--- src/rtl/sd_cmd_arbiter_if.sv ---
// Requester and command-control signals shared by sd_cmd_arbiter.
// master = arbiter view, slave = requesters plus command control.
interface sd_cmd_arbiter_if;
  logic [1:0]  iReq;
  logic [11:0] iCmd_index;
  logic [63:0] iCmd_argument;
  logic [1:0]  oGnt;
  logic [1:0]  oRsp_valid;
  logic [1:0]  iRsp_ack;
  logic [37:0] oRsp_data;
  logic        oRsp_timeout;
  logic        oRsp_index_error;
  logic        oNew_command;
  logic [5:0]  oCmd_index;
  logic [31:0] oCmd_argument;
  logic        oTimeout_enable;
  logic        oTimeout;
  logic        iIdle_out;
  logic        iCommand_complete;
  logic [37:0] iResponse;
  logic        iCommand_index_error;

  modport master (
    input  iReq, iCmd_index, iCmd_argument, iRsp_ack,
           iIdle_out, iCommand_complete, iResponse, iCommand_index_error,
    output oGnt, oRsp_valid, oRsp_data, oRsp_timeout, oRsp_index_error,
           oNew_command, oCmd_index, oCmd_argument, oTimeout_enable, oTimeout
  );

  modport slave (
    output iReq, iCmd_index, iCmd_argument, iRsp_ack,
           iIdle_out, iCommand_complete, iResponse, iCommand_index_error,
    input  oGnt, oRsp_valid, oRsp_data, oRsp_timeout, oRsp_index_error,
           oNew_command, oCmd_index, oCmd_argument, oTimeout_enable, oTimeout
  );
endinterface

--- src/rtl/sd_cmd_arbiter.sv ---
// Round-robin arbiter/sequencer in front of the SD host command control.
// Optional: define SD_CMD_RETRY_EN to reissue once on a response index error.
module sd_cmd_arbiter #(
  parameter int unsigned TIMEOUT_CYCLES = 64,
  parameter int unsigned TIMER_W        = 16
) (
  input logic             iClock_host,
  input logic             iReset,
  sd_cmd_arbiter_if.master bus
);

  typedef enum logic [2:0] {
    IDLE,
    ISSUE,
    WAIT,
    TOUT,
    RESP
`ifdef SD_CMD_RETRY_EN
    , REISSUE
`endif
  } state_t;

  state_t             state, next_state;
  logic [1:0]         gnt;
  logic               rr_last;
  logic [5:0]         cmd_index;
  logic [31:0]        cmd_arg;
  logic [37:0]        rsp_data;
  logic               rsp_timeout;
  logic               rsp_index_error;
  logic [TIMER_W-1:0] timer;
  logic               win;
  logic               go;
  logic               expired;
  logic               ack;
`ifdef SD_CMD_RETRY_EN
  logic               retry;
`endif

  assign go      = bus.iIdle_out && (bus.iReq != 2'b00);
  assign expired = (timer == TIMER_W'(TIMEOUT_CYCLES - 1));
  assign ack     = |(bus.iRsp_ack & gnt);

  // On a tie the requester that did not win last time takes the grant.
  always_comb begin
    win = 1'b0;
    case (bus.iReq)
      2'b01:   win = 1'b0;
      2'b10:   win = 1'b1;
      default: win = ~rr_last;
    endcase
  end

  always_ff @(posedge iClock_host) begin
    if (iReset) state <= IDLE;
    else        state <= next_state;
  end

  always_comb begin
    next_state = state;
    case (state)
      IDLE:  if (go) next_state = ISSUE;
      ISSUE: if (!bus.iIdle_out) next_state = WAIT;
      WAIT: begin
        // Completion takes priority over a simultaneous timer expiry.
        if (bus.iCommand_complete) begin
`ifdef SD_CMD_RETRY_EN
          next_state = (bus.iCommand_index_error && !retry) ? REISSUE : RESP;
`else
          next_state = RESP;
`endif
        end else if (expired) begin
          next_state = TOUT;
        end
      end
      TOUT:  if (bus.iIdle_out) next_state = RESP;
      RESP:  if (ack) next_state = IDLE;
`ifdef SD_CMD_RETRY_EN
      REISSUE: if (bus.iIdle_out) next_state = ISSUE;
`endif
      default: next_state = IDLE;
    endcase
  end

  always_ff @(posedge iClock_host) begin
    if (iReset) begin
      gnt             <= '0;
      rr_last         <= 1'b1;
      cmd_index       <= '0;
      cmd_arg         <= '0;
      rsp_data        <= '0;
      rsp_timeout     <= 1'b0;
      rsp_index_error <= 1'b0;
      timer           <= '0;
`ifdef SD_CMD_RETRY_EN
      retry           <= 1'b0;
`endif
    end else begin
      case (state)
        IDLE: begin
          if (go) begin
            gnt       <= win ? 2'b10 : 2'b01;
            rr_last   <= win;
            cmd_index <= win ? bus.iCmd_index[11:6] : bus.iCmd_index[5:0];
            cmd_arg   <= win ? bus.iCmd_argument[63:32] : bus.iCmd_argument[31:0];
          end
        end
        ISSUE: if (!bus.iIdle_out) timer <= '0;
        WAIT: begin
          timer <= (timer == '1) ? timer : timer + 1'b1;
          // A first-attempt error headed for a retry is not latched.
          if (bus.iCommand_complete && next_state == RESP) begin
            rsp_data        <= bus.iResponse;
            rsp_index_error <= bus.iCommand_index_error;
          end
        end
        TOUT: begin
          if (bus.iIdle_out) begin
            rsp_timeout <= 1'b1;
            rsp_data    <= '0;
          end
        end
        RESP: begin
          if (ack) begin
            gnt             <= '0;
            rsp_timeout     <= 1'b0;
            rsp_index_error <= 1'b0;
`ifdef SD_CMD_RETRY_EN
            retry           <= 1'b0;
`endif
          end
        end
`ifdef SD_CMD_RETRY_EN
        REISSUE: if (bus.iIdle_out) retry <= 1'b1;
`endif
        default: ;
      endcase
    end
  end

  always_comb begin
    bus.oNew_command    = 1'b0;
    bus.oTimeout_enable = 1'b0;
    bus.oTimeout        = 1'b0;
    bus.oRsp_valid      = '0;
    case (state)
      ISSUE: begin
        bus.oNew_command    = 1'b1;
        bus.oTimeout_enable = 1'b1;
      end
      WAIT: bus.oTimeout_enable = 1'b1;
      TOUT: begin
        bus.oTimeout_enable = 1'b1;
        bus.oTimeout        = 1'b1;
      end
      RESP: bus.oRsp_valid = gnt;
`ifdef SD_CMD_RETRY_EN
      REISSUE: bus.oTimeout_enable = 1'b1;
`endif
      default: ;
    endcase
  end

  assign bus.oGnt             = gnt;
  assign bus.oCmd_index       = cmd_index;
  assign bus.oCmd_argument    = cmd_arg;
  assign bus.oRsp_data        = rsp_data;
  assign bus.oRsp_timeout     = rsp_timeout;
  assign bus.oRsp_index_error = rsp_index_error;

endmodule

--- src/flat_wrapper.sv ---
// flat-port wrapper written by rule: the top's interface ports become plain ports
module sd_cmd_arbiter_flat 
#(
  parameter int unsigned TIMEOUT_CYCLES = 64,
  parameter int unsigned TIMER_W        = 16
)
  (iClock_host, iReset, bus_iReq, bus_iCmd_index, bus_iCmd_argument, bus_iRsp_ack, bus_iIdle_out, bus_iCommand_complete, bus_iResponse, bus_iCommand_index_error, bus_oGnt, bus_oRsp_valid, bus_oRsp_data, bus_oRsp_timeout, bus_oRsp_index_error, bus_oNew_command, bus_oCmd_index, bus_oCmd_argument, bus_oTimeout_enable, bus_oTimeout);
  sd_cmd_arbiter_if bus_i ();
  input logic iClock_host;
  input logic iReset;
  input wire logic [$bits(bus_i.iReq)-1:0] bus_iReq;
  input wire logic [$bits(bus_i.iCmd_index)-1:0] bus_iCmd_index;
  input wire logic [$bits(bus_i.iCmd_argument)-1:0] bus_iCmd_argument;
  input wire logic [$bits(bus_i.iRsp_ack)-1:0] bus_iRsp_ack;
  input wire logic [$bits(bus_i.iIdle_out)-1:0] bus_iIdle_out;
  input wire logic [$bits(bus_i.iCommand_complete)-1:0] bus_iCommand_complete;
  input wire logic [$bits(bus_i.iResponse)-1:0] bus_iResponse;
  input wire logic [$bits(bus_i.iCommand_index_error)-1:0] bus_iCommand_index_error;
  output wire logic [$bits(bus_i.oGnt)-1:0] bus_oGnt;
  output wire logic [$bits(bus_i.oRsp_valid)-1:0] bus_oRsp_valid;
  output wire logic [$bits(bus_i.oRsp_data)-1:0] bus_oRsp_data;
  output wire logic [$bits(bus_i.oRsp_timeout)-1:0] bus_oRsp_timeout;
  output wire logic [$bits(bus_i.oRsp_index_error)-1:0] bus_oRsp_index_error;
  output wire logic [$bits(bus_i.oNew_command)-1:0] bus_oNew_command;
  output wire logic [$bits(bus_i.oCmd_index)-1:0] bus_oCmd_index;
  output wire logic [$bits(bus_i.oCmd_argument)-1:0] bus_oCmd_argument;
  output wire logic [$bits(bus_i.oTimeout_enable)-1:0] bus_oTimeout_enable;
  output wire logic [$bits(bus_i.oTimeout)-1:0] bus_oTimeout;
  assign bus_i.iReq = bus_iReq;
  assign bus_i.iCmd_index = bus_iCmd_index;
  assign bus_i.iCmd_argument = bus_iCmd_argument;
  assign bus_i.iRsp_ack = bus_iRsp_ack;
  assign bus_i.iIdle_out = bus_iIdle_out;
  assign bus_i.iCommand_complete = bus_iCommand_complete;
  assign bus_i.iResponse = bus_iResponse;
  assign bus_i.iCommand_index_error = bus_iCommand_index_error;
  assign bus_oGnt = bus_i.oGnt;
  assign bus_oRsp_valid = bus_i.oRsp_valid;
  assign bus_oRsp_data = bus_i.oRsp_data;
  assign bus_oRsp_timeout = bus_i.oRsp_timeout;
  assign bus_oRsp_index_error = bus_i.oRsp_index_error;
  assign bus_oNew_command = bus_i.oNew_command;
  assign bus_oCmd_index = bus_i.oCmd_index;
  assign bus_oCmd_argument = bus_i.oCmd_argument;
  assign bus_oTimeout_enable = bus_i.oTimeout_enable;
  assign bus_oTimeout = bus_i.oTimeout;
  sd_cmd_arbiter #(.TIMEOUT_CYCLES(TIMEOUT_CYCLES), .TIMER_W(TIMER_W)) u_core (.iClock_host(iClock_host), .iReset(iReset), .bus(bus_i));
endmodule
--- config.mk ---
export PLATFORM = asap7
export DESIGN_NAME = sd_cmd_arbiter_flat
export DESIGN_NICKNAME = d
export VERILOG_FILES = /design/src/rtl/sd_cmd_arbiter_if.sv /design/src/rtl/sd_cmd_arbiter.sv /design/src/flat_wrapper.sv
export SDC_FILE = /design/constraint.sdc
export NUM_CORES = 1
export LEC_CHECK = 0
export BUFFER_PORTS_ARGS = -buffer_cell BUFx2_ASAP7_75t_R
export CAP_MARGIN = 25
export CORE_MARGIN = 1
export CORE_UTILIZATION = 55
export CORNER = TC
export DETAILED_ROUTE_END_ITERATION = 10
export GPL_TIMING_DRIVEN = 0
export PLACE_DENSITY = 0.87
export SLEW_MARGIN = 20
export SYNTH_ARGS = -nofsm -noshare
export SYNTH_HDL_FRONTEND = slang
export SYNTH_SLANG_ARGS = --single-unit
--- constraint.sdc ---
# times in ps, capacitances in fF
create_clock -name iClock_host -period 870 [get_ports iClock_host]
set_input_delay 130.5 -clock iClock_host [delete_from_list [all_inputs] [get_ports iClock_host]]
set_output_delay 130.5 -clock iClock_host [all_outputs]
set_load 5 [all_outputs]
==> results of run 1 <==
[worst max path at each step]
| stage | end | slack, ps | depth (start not counted) |
|---|---|---|---|
| floorplan | u_core.bus.oCmd_argument[13] | 553 | 6 |
| global placement | u_core.bus.oCmd_argument[19] | 511 | 7 |
| detailed placement | u_core.bus.oCmd_argument[10] | 510 | 8 |
| CTS | bus_oTimeout | 496 | 4 |
| global route | bus_oTimeout | 487 | 4 |
| finish | bus_oTimeout | 496 | 4 |
[kinds of logic after synthesis]
group,after synthesis,share of synthesized area (%)
compound gates,122,21.37
flops,100,40.39
simple gates,205,25.22
fa+ha+maj,2,0.3635
buf+inv,179,12.66
[cells in the final DEF, fill, tap and decap left out]
master,count
BUFx24,3
OAI21x1,4
INVx1,137
OR3x1,48
NAND2x1,5
BUFx4,9
DFFHQNx1,100
BUFx10,1
AND5x1,2
AOI211x1,5
OR5x1,3
OAI22x1,38
BUFx2,249
AO33x2,4
AO32x1,5
OA211x2,39
NOR2x1,7
OR4x1,4
AND2x2,121
AO22x1,2
AND3x1,6
MAJx2,2
AO21x1,9
BUFx3,1
OR2x2,4
BUFx6f,1
AOI21x1,10
OA21x2,6
AND4x1,5
[metrics by stage]
| step | power [µW] | setup slack, ps | instance area, µm² | utilization (%) | hold slack, ps |
|---|---|---|---|---|---|
| 6_report | 324.0 | 495.8 | 92.32 | 71.45 | 59.55 |
| 5_1_grt | 332.2 | 486.8 | 92.32 | 71.45 | 62.50 |
| 4_1_cts | 325.3 | 495.6 | 92.32 | 71.45 | 59.06 |
| 3_5_place_dp | 227.3 | 509.6 | 89.74 | 69.45 | 58.39 |
| 3_3_place_gp | 226.4 | 511.0 | 89.74 | 69.45 | 57.72 |
| 2_1_floorplan | 205.4 | 552.7 | 72.20 | - | 55.75 |
[power by group]
group,internal (µW),total [µW],switching (µW)
Sequential,145,147,2.69
Clock,59.9,103,42.7
Combinational,35.0,73.9,38.8
Total,240,324,84.1
[area by class of cell]
| type | instances | area, µm² |
|---|---|---|
| Inverter | 137 | 5.992 |
| Multi-Input combinational cell | 329 | 33.90 |
| Buffer | 42 | 3.149 |
| Sequential cell | 100 | 29.16 |
| Clock buffer | 15 | 2.581 |
| Fill cell | 658 | 36.89 |
| Timing Repair Buffer | 207 | 15.09 |
| Tap cell | 84 | 2.449 |
[flip-flops by register name, summed over array words and instances, names as in the netlist]
register	count
u_core.bus.oCmd_argument	32
u_core.bus.oCmd_index	6
u_core.bus.oGnt	2
u_core.bus.oRsp_data	38
u_core.bus.oRsp_index_error	1
u_core.bus.oRsp_timeout	1
u_core.rr_last	1
u_core.state	3
u_core.timer	16
[critical path, delay by kind of cell, from the launching register on]
kind,cells,cell delay (ps)
simple gates,1,28
flops,1,70
buf+inv,3,79
[per-layer routing]
metal / up-vias / part of all wire, %
M1: 2400 / -
M2: 2850 / 38
M3: 412 / 42
M4: 84 / 15
M5: 0 / 5.0
M6: 0 / 0
M7: - / 0
==> reports/results.ini, run 1 <==
[critical_path]
crit_chain = INVx1 -> AND3x1 -> BUFx2 -> BUFx2
worstReg2RegStart = u_core.timer[0]
reg2reg_to = u_core.timer[11]
slowest_delay_ps = 70
critPathKind = reg2out
crit_path_max_fanout = 5
critPathArrivalTime_ps = 244
slowest_stage = DFFHQNx1
setup.worst_path.start = u_core.state[0]
worstPathRequired_ps = 740
cp-end-kind = output port
reg2reg_depth = 6
r2r_setup_slack_ps = 537
crit_path_frequent_cell = BUFx2
start_kind = flop

[routing]
dr.pass1.iters = 3
wl_m4_um = 240
drc = 0
vias = 5746
drt_iter0_drc = 134
wl_mm = 1.582
final_antenna_net_count = 0
wl_m2_um = 596
vias_per_cell = 6.287
m3_wirelength_um = 665
wire_per_inst_um = 1.731

[grt]
grt_busiest_layer = M2
grt_pass1_vias = 5688
grt_first_pass_wirelength_mm = 2.591
gr-usage-m4_pct = 5.902
grt_overflow_total = 0
grtUsagem3_pct = 19.51
grt_usage_pct = 10.89
grt_max_degree = 16
use_m2_pct = 24.20

[synth]
synth_common_cells = INVx1, AND2x2, DFFHQNx1
ys_ff_latch = 100
syn_inst = 608
postSynthAreaPerCell_um2 = 0.1188
synth.most_common_cell = INVx1
synth_top_area_share_pct = 40.39
synth_area_um2 = 72.20
synth_warnings = 1
synth_flop_cell = DFFHQNx1
yosys.area.top_type = DFFHQNx1
synth_area_leaders = DFFHQNx1, AND2x2, INVx1, OAI22x1, OA211x2
synth_cell_type_count = 26
synth_seq_area_share_pct = 40.39
syn_nets = 731
synthArstFlopShare_pct = 0

[placement]
dp_hpwl_mm = 1.309
io_buffers = 207
dp_cells = 899
gp_routability_congestion = 0.5843

[floorplan]
die_h_um = 13.46
rows = 42
start_util_pct = 55.88
io_pins = 208
die_area_um2 = 181.1
coreArea_um2 = 129.2
die_w_um = 13.46

[pwr]
ir_worst_vdd_mv = 1.428
powerDensity_nw_per_um2 = 3509
p_leak_uw = 0.08826

[hold_path]
hold_path.class = reg2reg
holdPathStages = 1
hold_start = u_core.timer[4]
min_to = u_core.timer[4]

[run_status]
status = complete, no violations

[cts]
cts_sinks = 100
cts_max_path_buffers = 2
h-tree-depth = 3
cts_resized = 0
cts_buffers = 9
cts_tree = built
cts_root_buf = BUFx4
holdBufCountCts = 0
cts_setup_buffers = 0
clock_latency_ps = 64
cts.clk_slew.worst_paths_ps = 28

[sta]
rsz0062_at_grt = false
fin_skew_ps = 4.626
worstMarginPinSlew_ps = 66.79
drv_slew = 0
setup_viol = 0
slew_headroom_pct = 79.13
hold_violations = 0
clock.fmax_ghz = 2.672
min_period_ps = 374.2
fin_crit_sh_pct = 43.01
setup_tns_ps = 0

[finish]
n_antenna_cell = 0
final_cells = 914
syn2layout_area_growth_pct = 27.87
fin_nets = 949
drive_gt1_share_pct = 53.01

[flow_run]
cap_viol_max_count = 0

Note: power is estimated with default switching activity, not from simulation.
==> run 2: changes to the inputs <==
--- a/config.mk
+++ b/config.mk
@@ -8,11 +8,11 @@
 export BUFFER_PORTS_ARGS = -buffer_cell BUFx2_ASAP7_75t_R
 export CAP_MARGIN = 25
 export CORE_MARGIN = 1
-export CORE_UTILIZATION = 55
+export CORE_UTILIZATION = 51
 export CORNER = TC
 export DETAILED_ROUTE_END_ITERATION = 10
 export GPL_TIMING_DRIVEN = 0
-export PLACE_DENSITY = 0.87
+export PLACE_DENSITY = 0.82
 export SLEW_MARGIN = 20
 export SYNTH_ARGS = -nofsm -noshare
 export SYNTH_HDL_FRONTEND = slang
==> constraint.sdc (replaced) <==
# times in ps, capacitances in fF
create_clock -name iClock_host -period 375 [get_ports iClock_host]
set_input_delay 56.25 -clock iClock_host [delete_from_list [all_inputs] [get_ports iClock_host]]
set_output_delay 56.25 -clock iClock_host [all_outputs]
set_load 5 [all_outputs]
==> run 2 against run 1 <==
  * Core utilization is 4.6 points lower
  * Worst hold slack got worse by 38 ps
  * Combinational power up 130%
==> reports/results.ini, run 2 (synthesized netlist as in run 1, its figures left out) <==
[finish]
n_antenna_cell = 0  ; unchanged
fin_nets = 949  ; unchanged
multi_input_area_um2 = 33.90  ; unchanged
syn2layout_area_growth_pct = 27.22  ; was 27.87%
final_cell_mix = BUFx2, INVx1, AND2x2  ; unchanged
largest_register_ffs = 38  ; unchanged
mostFrequentLayoutCell = BUFx2  ; unchanged
ff_latch_area_um2 = 29.16  ; unchanged
nFillCells = 742  ; was 658
drive_gt1_share_pct = 53.07  ; was 53.01%

[sta]
min_period_ps = 333.1
fin_skew_ps = 4.607  ; was 4.626 ps
slew_headroom_pct = 78.81  ; was 79.13%
hold_violations = 0  ; unchanged
worstMarginPinSlew_ps = 67.82  ; was 66.79 ps
rsz0062_at_grt = false  ; unchanged
setup_tns_ps = 0  ; unchanged
fin_crit_sh_pct = 88.83
drv_slew = 0  ; unchanged
setup_viol = 0  ; unchanged
clock.fmax_ghz = 3.002
hold_ws_ps = 21.74  ; was 59.55 ps

[routing]
vias = 5849  ; was 5746
drc = 0  ; unchanged
drt_iter0_drc = 122  ; was 134
final_antenna_net_count = 0  ; unchanged
vias_per_cell = 6.378  ; was 6.287
wire_per_inst_um = 1.763  ; was 1.731 µm
dr.pass1.iters = 4  ; was 3
wl_mm = 1.617  ; was 1.582 mm

[grt]
grt_max_degree = 17  ; was 16
grt_usage_pct = 10.16  ; was 10.89%
grt_pass1_vias = 5737  ; was 5688
grt_first_pass_wirelength_mm = 2.601  ; was 2.591 mm
grt_overflow_total = 0  ; unchanged

[floorplan]
die_area_um2 = 193.2  ; was 181.1 µm²
die_h_um = 13.90  ; was 13.46 µm
coreArea_um2 = 137.3  ; was 129.2 µm²
io_pins = 208  ; unchanged
start_util_pct = 52.59  ; was 55.88%
die_w_um = 13.90  ; was 13.46 µm
rows = 43  ; was 42

[hold_path]
hold_path.class = in2reg  ; was reg2reg
hold_start = bus_iResponse[20]  ; was u_core.timer[4]
holdPathStages = 4  ; was 1
min_to = u_core.bus.oRsp_data[20]  ; was u_core.timer[4]

[placement]
gp_routability_congestion = 0.5788  ; was 0.5843
dp_hpwl_mm = 1.313  ; was 1.309 mm
io_buffers = 207  ; unchanged

[cts]
cts_max_path_buffers = 2  ; unchanged
cts_buffers = 9  ; unchanged
cts_setup_buffers = 0  ; unchanged
holdBufCountCts = 0  ; unchanged
cts_sinks = 100  ; unchanged
cts_resized = 0  ; unchanged
h-tree-depth = 3  ; unchanged
clock_latency_ps = 65  ; was 64 ps
cts_root_buf = BUFx4  ; unchanged
cts.clk_slew.worst_paths_ps = 30  ; was 28 ps
cts_tree = built  ; unchanged

[critical_path]
reg2reg_depth = 6  ; unchanged
cp-end-kind = flop  ; was output port
worstPathRequired_ps = 437  ; was 740 ps
reg2reg_to = u_core.timer[10]  ; was u_core.timer[11]
r2r_setup_slack_ps = 42  ; was 537 ps
crit_path_max_fanout = 10  ; was 5
worstReg2RegStart = u_core.timer[0]  ; unchanged
start_kind = flop  ; unchanged
critPathArrivalTime_ps = 395  ; was 244 ps
critPathKind = reg2reg  ; was reg2out

[pwr]
powerDensity_nw_per_um2 = 7617  ; was 3509 nW/µm²
p_leak_uw = 0.08690  ; was 0.08826 µW
power_frac_comb_pct = 24.6  ; was 22.8%
p_seq_share_pct = 48.9  ; was 45.5%
swShare_pct = 28.92  ; was 25.97%
p_switching_uw = 202.3  ; was 84.14 µW
ir_worst_vdd_mv = 2.989  ; was 1.428 mV
clkPwrFrac_pct = 26.5  ; was 31.7%
p_int_uw = 497.2  ; was 239.7 µW

[flow_run]
cap_viol_max_count = 0  ; unchanged

[run_status]
status = complete, no violations  ; unchanged

## run 2: cell types whose count changed in the layout (fill, tap and decap cells not counted), sizes merged
cell	delta
CKINVDC	+1
INV	+2
BUF	-2
## run 2: per-stage QoR
step	area [µm²]	setup slack, ps	instances	total power (µW)	util (%)
2_1_floorplan	72.20	67.76	608	476.5	-
3_3_place_gp	89.80	51.41	901	526.2	65.40
3_5_place_dp	89.80	47.87	901	527.8	65.40
4_1_cts	91.85	45.37	917	701.7	66.90
5_1_grt	91.85	33.47	917	718.8	66.90
6_report	91.85	41.90	917	699.6	66.90
## run 2: layer usage
layer / GRT usage (%) / routed length (µm) / up-vias
M7: 0 / 0 / -
M6: 0 / 0 / 0
M5: 4.088 / 77 / 0
M4: 5.704 / 239 / 85
M3: 18.27 / 690 / 404
M2: 22.23 / 610 / 2959
M1: - / - / 2401
## run 2: final cells by class
cell class	instances	area share, %
Multi-Input combinational cell	329	36.90
Sequential cell	100	31.75
Timing Repair Buffer	207	16.43
Inverter	137	6.524
Buffer	42	3.429
Tap cell	86	2.730
Clock buffer	13	1.698
Clock inverter	3	0.5397
## run 2: worst max path at each step
stage,endpoint,cells past startpoint,start,slack (ps)
final,u_core.timer[10],6,u_core.timer[0],42
after detailed placement,u_core.bus.oRsp_data[31],8,u_core.state[1],48
after global routing,u_core.timer[10],6,u_core.timer[0],33
after global placement,u_core.bus.oRsp_data[28],8,u_core.state[1],51
after CTS,u_core.bus.oRsp_data[33],8,u_core.state[1],45
after floorplan,u_core.state[2],7,u_core.state[0],68
## run 2: power by group through the flow
stage               logic (µW)  registers, µW  clock network [µW]
floorplan                  121            355                   0
global placement           170            356                   0
detailed placement         172            356                   0
CTS                        173            342                 187
global route               180            343                 197
finish                     172            342                 185
## run 2: worst max-delay path, stage by stage (launching register included)
cell      delay, ps
DFFHQNx1         71
OR5x1            71
OR5x1            59
AOI21x1          30
BUFx3            38
AOI21x1          14
AO33x2           42
==> run 3: changes to the inputs <==
--- a/config.mk
+++ b/config.mk
@@ -8,11 +8,11 @@
 export BUFFER_PORTS_ARGS = -buffer_cell BUFx2_ASAP7_75t_R
 export CAP_MARGIN = 25
 export CORE_MARGIN = 1
-export CORE_UTILIZATION = 51
+export CORE_UTILIZATION = 40
 export CORNER = TC
 export DETAILED_ROUTE_END_ITERATION = 10
 export GPL_TIMING_DRIVEN = 0
-export PLACE_DENSITY = 0.82
+export PLACE_DENSITY = 0.67
 export SLEW_MARGIN = 20
 export SYNTH_ARGS = -nofsm -noshare
 export SYNTH_HDL_FRONTEND = slang
==> run 3 against run 2 <==
  * Via count decreased by 2.2%
  * Final cell count increased by 1.3%
  * Global-route usage is 1.6 points lower
  * Register-to-register slack better by 4 ps
  * Maximum frequency is 1.3% higher
  * Wire length grew 2.8%
  * Design area hardly changed
  * First-iteration DRC count fell by 12%
  * Sequential power about the same
  * Sequential cell count unchanged
  * Sequential share of layout area is essentially flat
  * Combinational power about the same
==> reports/results.ini, run 3 (synthesized netlist as in run 1, its figures left out) <==
[run_status]
status = complete, no violations  ; unchanged

[pwr]
finalPower_uw = 682.1  ; was 699.6 µW
p_switching_uw = 205.0  ; was 202.3 µW
ir_worst_vdd_mv = 2.158  ; was 2.989 mV
power_frac_comb_pct = 25.2  ; was 24.6%
p_seq_share_pct = 50.1  ; was 48.9%
p_leak_uw = 0.08641  ; was 0.08690 µW
p_int_uw = 477.1  ; was 497.2 µW
clkPwrFrac_pct = 24.7  ; was 26.5%
powerDensity_nw_per_um2 = 7420  ; was 7617 nW/µm²
swShare_pct = 30.05  ; was 28.92%

[critical_path]
critPathKind = reg2reg  ; unchanged
worstPathRequired_ps = 436  ; was 437 ps
critPathArrivalTime_ps = 390  ; was 395 ps
slowest_stage = DFFHQNx1  ; was OR5x1
start_kind = flop  ; unchanged
critical-path-top-delay-family = simple AND/OR/NAND/NOR gates  ; unchanged
crit_buf_inv = 1  ; unchanged
r2r_setup_slack_ps = 46  ; was 42 ps
crit_chain = OR5x1 -> OR5x1 -> AOI21x1 -> BUFx3 -> AOI21x1 -> AO33x2  ; unchanged
reg2reg_to = u_core.timer[12]  ; was u_core.timer[10]
cp-end-kind = flop  ; unchanged
worstReg2RegStart = u_core.timer[0]  ; unchanged
reg2reg_depth = 6  ; unchanged
slowest_delay_ps = 71  ; about the same
crit_path_max_fanout = 10  ; unchanged

[routing]
wl_m4_um = 228  ; was 239 µm
wire_per_inst_um = 1.789  ; was 1.763 µm
vias = 5719  ; was 5849
wl_mm = 1.662  ; was 1.617 mm
top_layer = M5  ; unchanged
wl_m2_um = 670  ; was 610 µm
m3_wirelength_um = 686  ; was 690 µm
vias_per_cell = 6.156  ; was 6.378
drc = 0  ; unchanged
dr.pass1.iters = 3  ; was 4
drt_iter0_drc = 107  ; was 122
final_antenna_net_count = 0  ; unchanged

[cts]
cts_tree = built  ; unchanged
cts_root_buf = BUFx4  ; unchanged
cts_buffers = 9  ; unchanged
clock_latency_ps = 67  ; was 65 ps
h-tree-depth = 3  ; unchanged
cts_resized = 0  ; unchanged
cts.clk_slew.worst_paths_ps = 30  ; about the same
cts_setup_buffers = 0  ; unchanged
cts_sinks = 100  ; unchanged
cts_max_path_buffers = 2  ; unchanged
holdBufCountCts = 0  ; unchanged

[finish]
nFillCells = 965  ; was 742
syn2layout_area_growth_pct = 27.32  ; was 27.22%
n_antenna_cell = 0  ; unchanged
mostFrequentLayoutCell = BUFx2  ; unchanged
final_cell_mix = BUFx2, INVx1, AND2x2  ; unchanged
multi_input_area_um2 = 33.90  ; unchanged
ff_latch_area_um2 = 29.16  ; unchanged
largest_register_ffs = 38  ; unchanged
drive_gt1_share_pct = 53.07  ; unchanged
fin_nets = 949  ; unchanged

[floorplan]
die_h_um = 15.44  ; was 13.90 µm
io_pins = 208  ; unchanged
die_area_um2 = 238.2  ; was 193.2 µm²
rows = 49  ; was 43
coreArea_um2 = 177.2  ; was 137.3 µm²
start_util_pct = 40.75  ; was 52.59%
die_w_um = 15.44  ; was 13.90 µm

[placement]
dpl_worst_slack_ps = 51.98  ; was 47.87 ps
gp_routability_congestion = 0.5714  ; was 0.5788
dp_hpwl_mm = 1.337  ; was 1.313 mm
io_buffers = 207  ; unchanged

[sta]
hold_violations = 0  ; unchanged
setup_slack_ps = 46.08  ; was 41.90 ps
clock.fmax_ghz = 3.040  ; was 3.002 GHz
setup_tns_ps = 0  ; unchanged
fin_skew_ps = 5.397  ; was 4.607 ps
fin_crit_sh_pct = 87.71  ; was 88.83%
hold_ws_ps = 20.14  ; was 21.74 ps
slew_headroom_pct = 78.78  ; was 78.81%
min_period_ps = 328.9  ; was 333.1 ps
drv_slew = 0  ; unchanged
setup_viol = 0  ; unchanged
rsz0062_at_grt = false  ; unchanged
worstMarginPinSlew_ps = 67.90  ; was 67.82 ps

[hold_path]
holdPathStages = 4  ; unchanged
hold_path.class = in2reg  ; unchanged
hold_start = bus_iResponse[30]  ; was bus_iResponse[20]
min_to = u_core.bus.oRsp_data[30]  ; was u_core.bus.oRsp_data[20]

[grt]
grt_pass1_vias = 5719  ; was 5737
grt_overflow_total = 0  ; unchanged
grt_max_degree = 17  ; unchanged
grt_usage_pct = 8.551  ; was 10.16%
grt_first_pass_wirelength_mm = 2.704  ; was 2.601 mm

[flow_run]
cap_viol_max_count = 0  ; unchanged

run 3: cell types whose count changed in the layout (fill, tap and decap cells not counted):
cell,change
BUFx10,-2
BUFx2,+2
BUFx4f,-1
INVx5,+1
run 3: worst register-to-register path: stages, from the launching register on:
cell and delay (ps):
DFFHQNx1 71, OR5x1 70, OR5x1 58, AOI21x1 29, BUFx3 39, AOI21x1 15, AO33x2 42
run 3: through the flow:
step | utilization, % | instances | cell area (µm²)
finish | 51.88 | 929 | 91.93
global route | 51.88 | 929 | 91.93
CTS | 51.88 | 929 | 91.93
detailed placement | 50.88 | 913 | 90.15
global placement | 50.88 | 913 | 90.15
floorplan | - | 608 | 72.20
run 3: per-layer routing:
| layer | GRT usage [%] | vias up |
|---|---|---|
| M1 | - | 2401 |
| M2 | 19.80 | 2857 |
| M3 | 14.69 | 371 |
| M4 | 4.532 | 90 |
| M5 | 3.236 | 0 |
| M6 | 0 | 0 |
| M7 | 0 | - |
run 3: power groups by stage:
stage	Sequential (µW)	Combinational [µW]	Clock [µW]
6_report	342	172	168
5_1_grt	343	180	181
4_1_cts	342	173	172
3_5_place_dp	356	172	0
3_3_place_gp	356	171	0
2_1_floorplan	355	121	0
run 3: worst max-delay path by stage:
stage	cells past startpoint	startpoint	slack, ps	to
finish	6	u_core.timer[0]	46	u_core.timer[12]
global route	6	u_core.timer[0]	38	u_core.timer[12]
CTS	6	u_core.timer[0]	48	u_core.timer[12]
detailed placement	8	u_core.state[1]	52	u_core.bus.oRsp_data[28]
global placement	5	u_core.timer[0]	55	u_core.timer[12]
floorplan	7	u_core.state[0]	68	u_core.state[2]
run 3: area by class of cell:
cell class	instances	area share [%]
multi-input cells	329	36.88
inverters	137	6.519
repair buffers	207	16.42
plain buffers	42	3.426
flip-flops and latches	100	31.72
clock buffers	12	1.285
clock inverters	4	0.6503
well taps	98	3.109
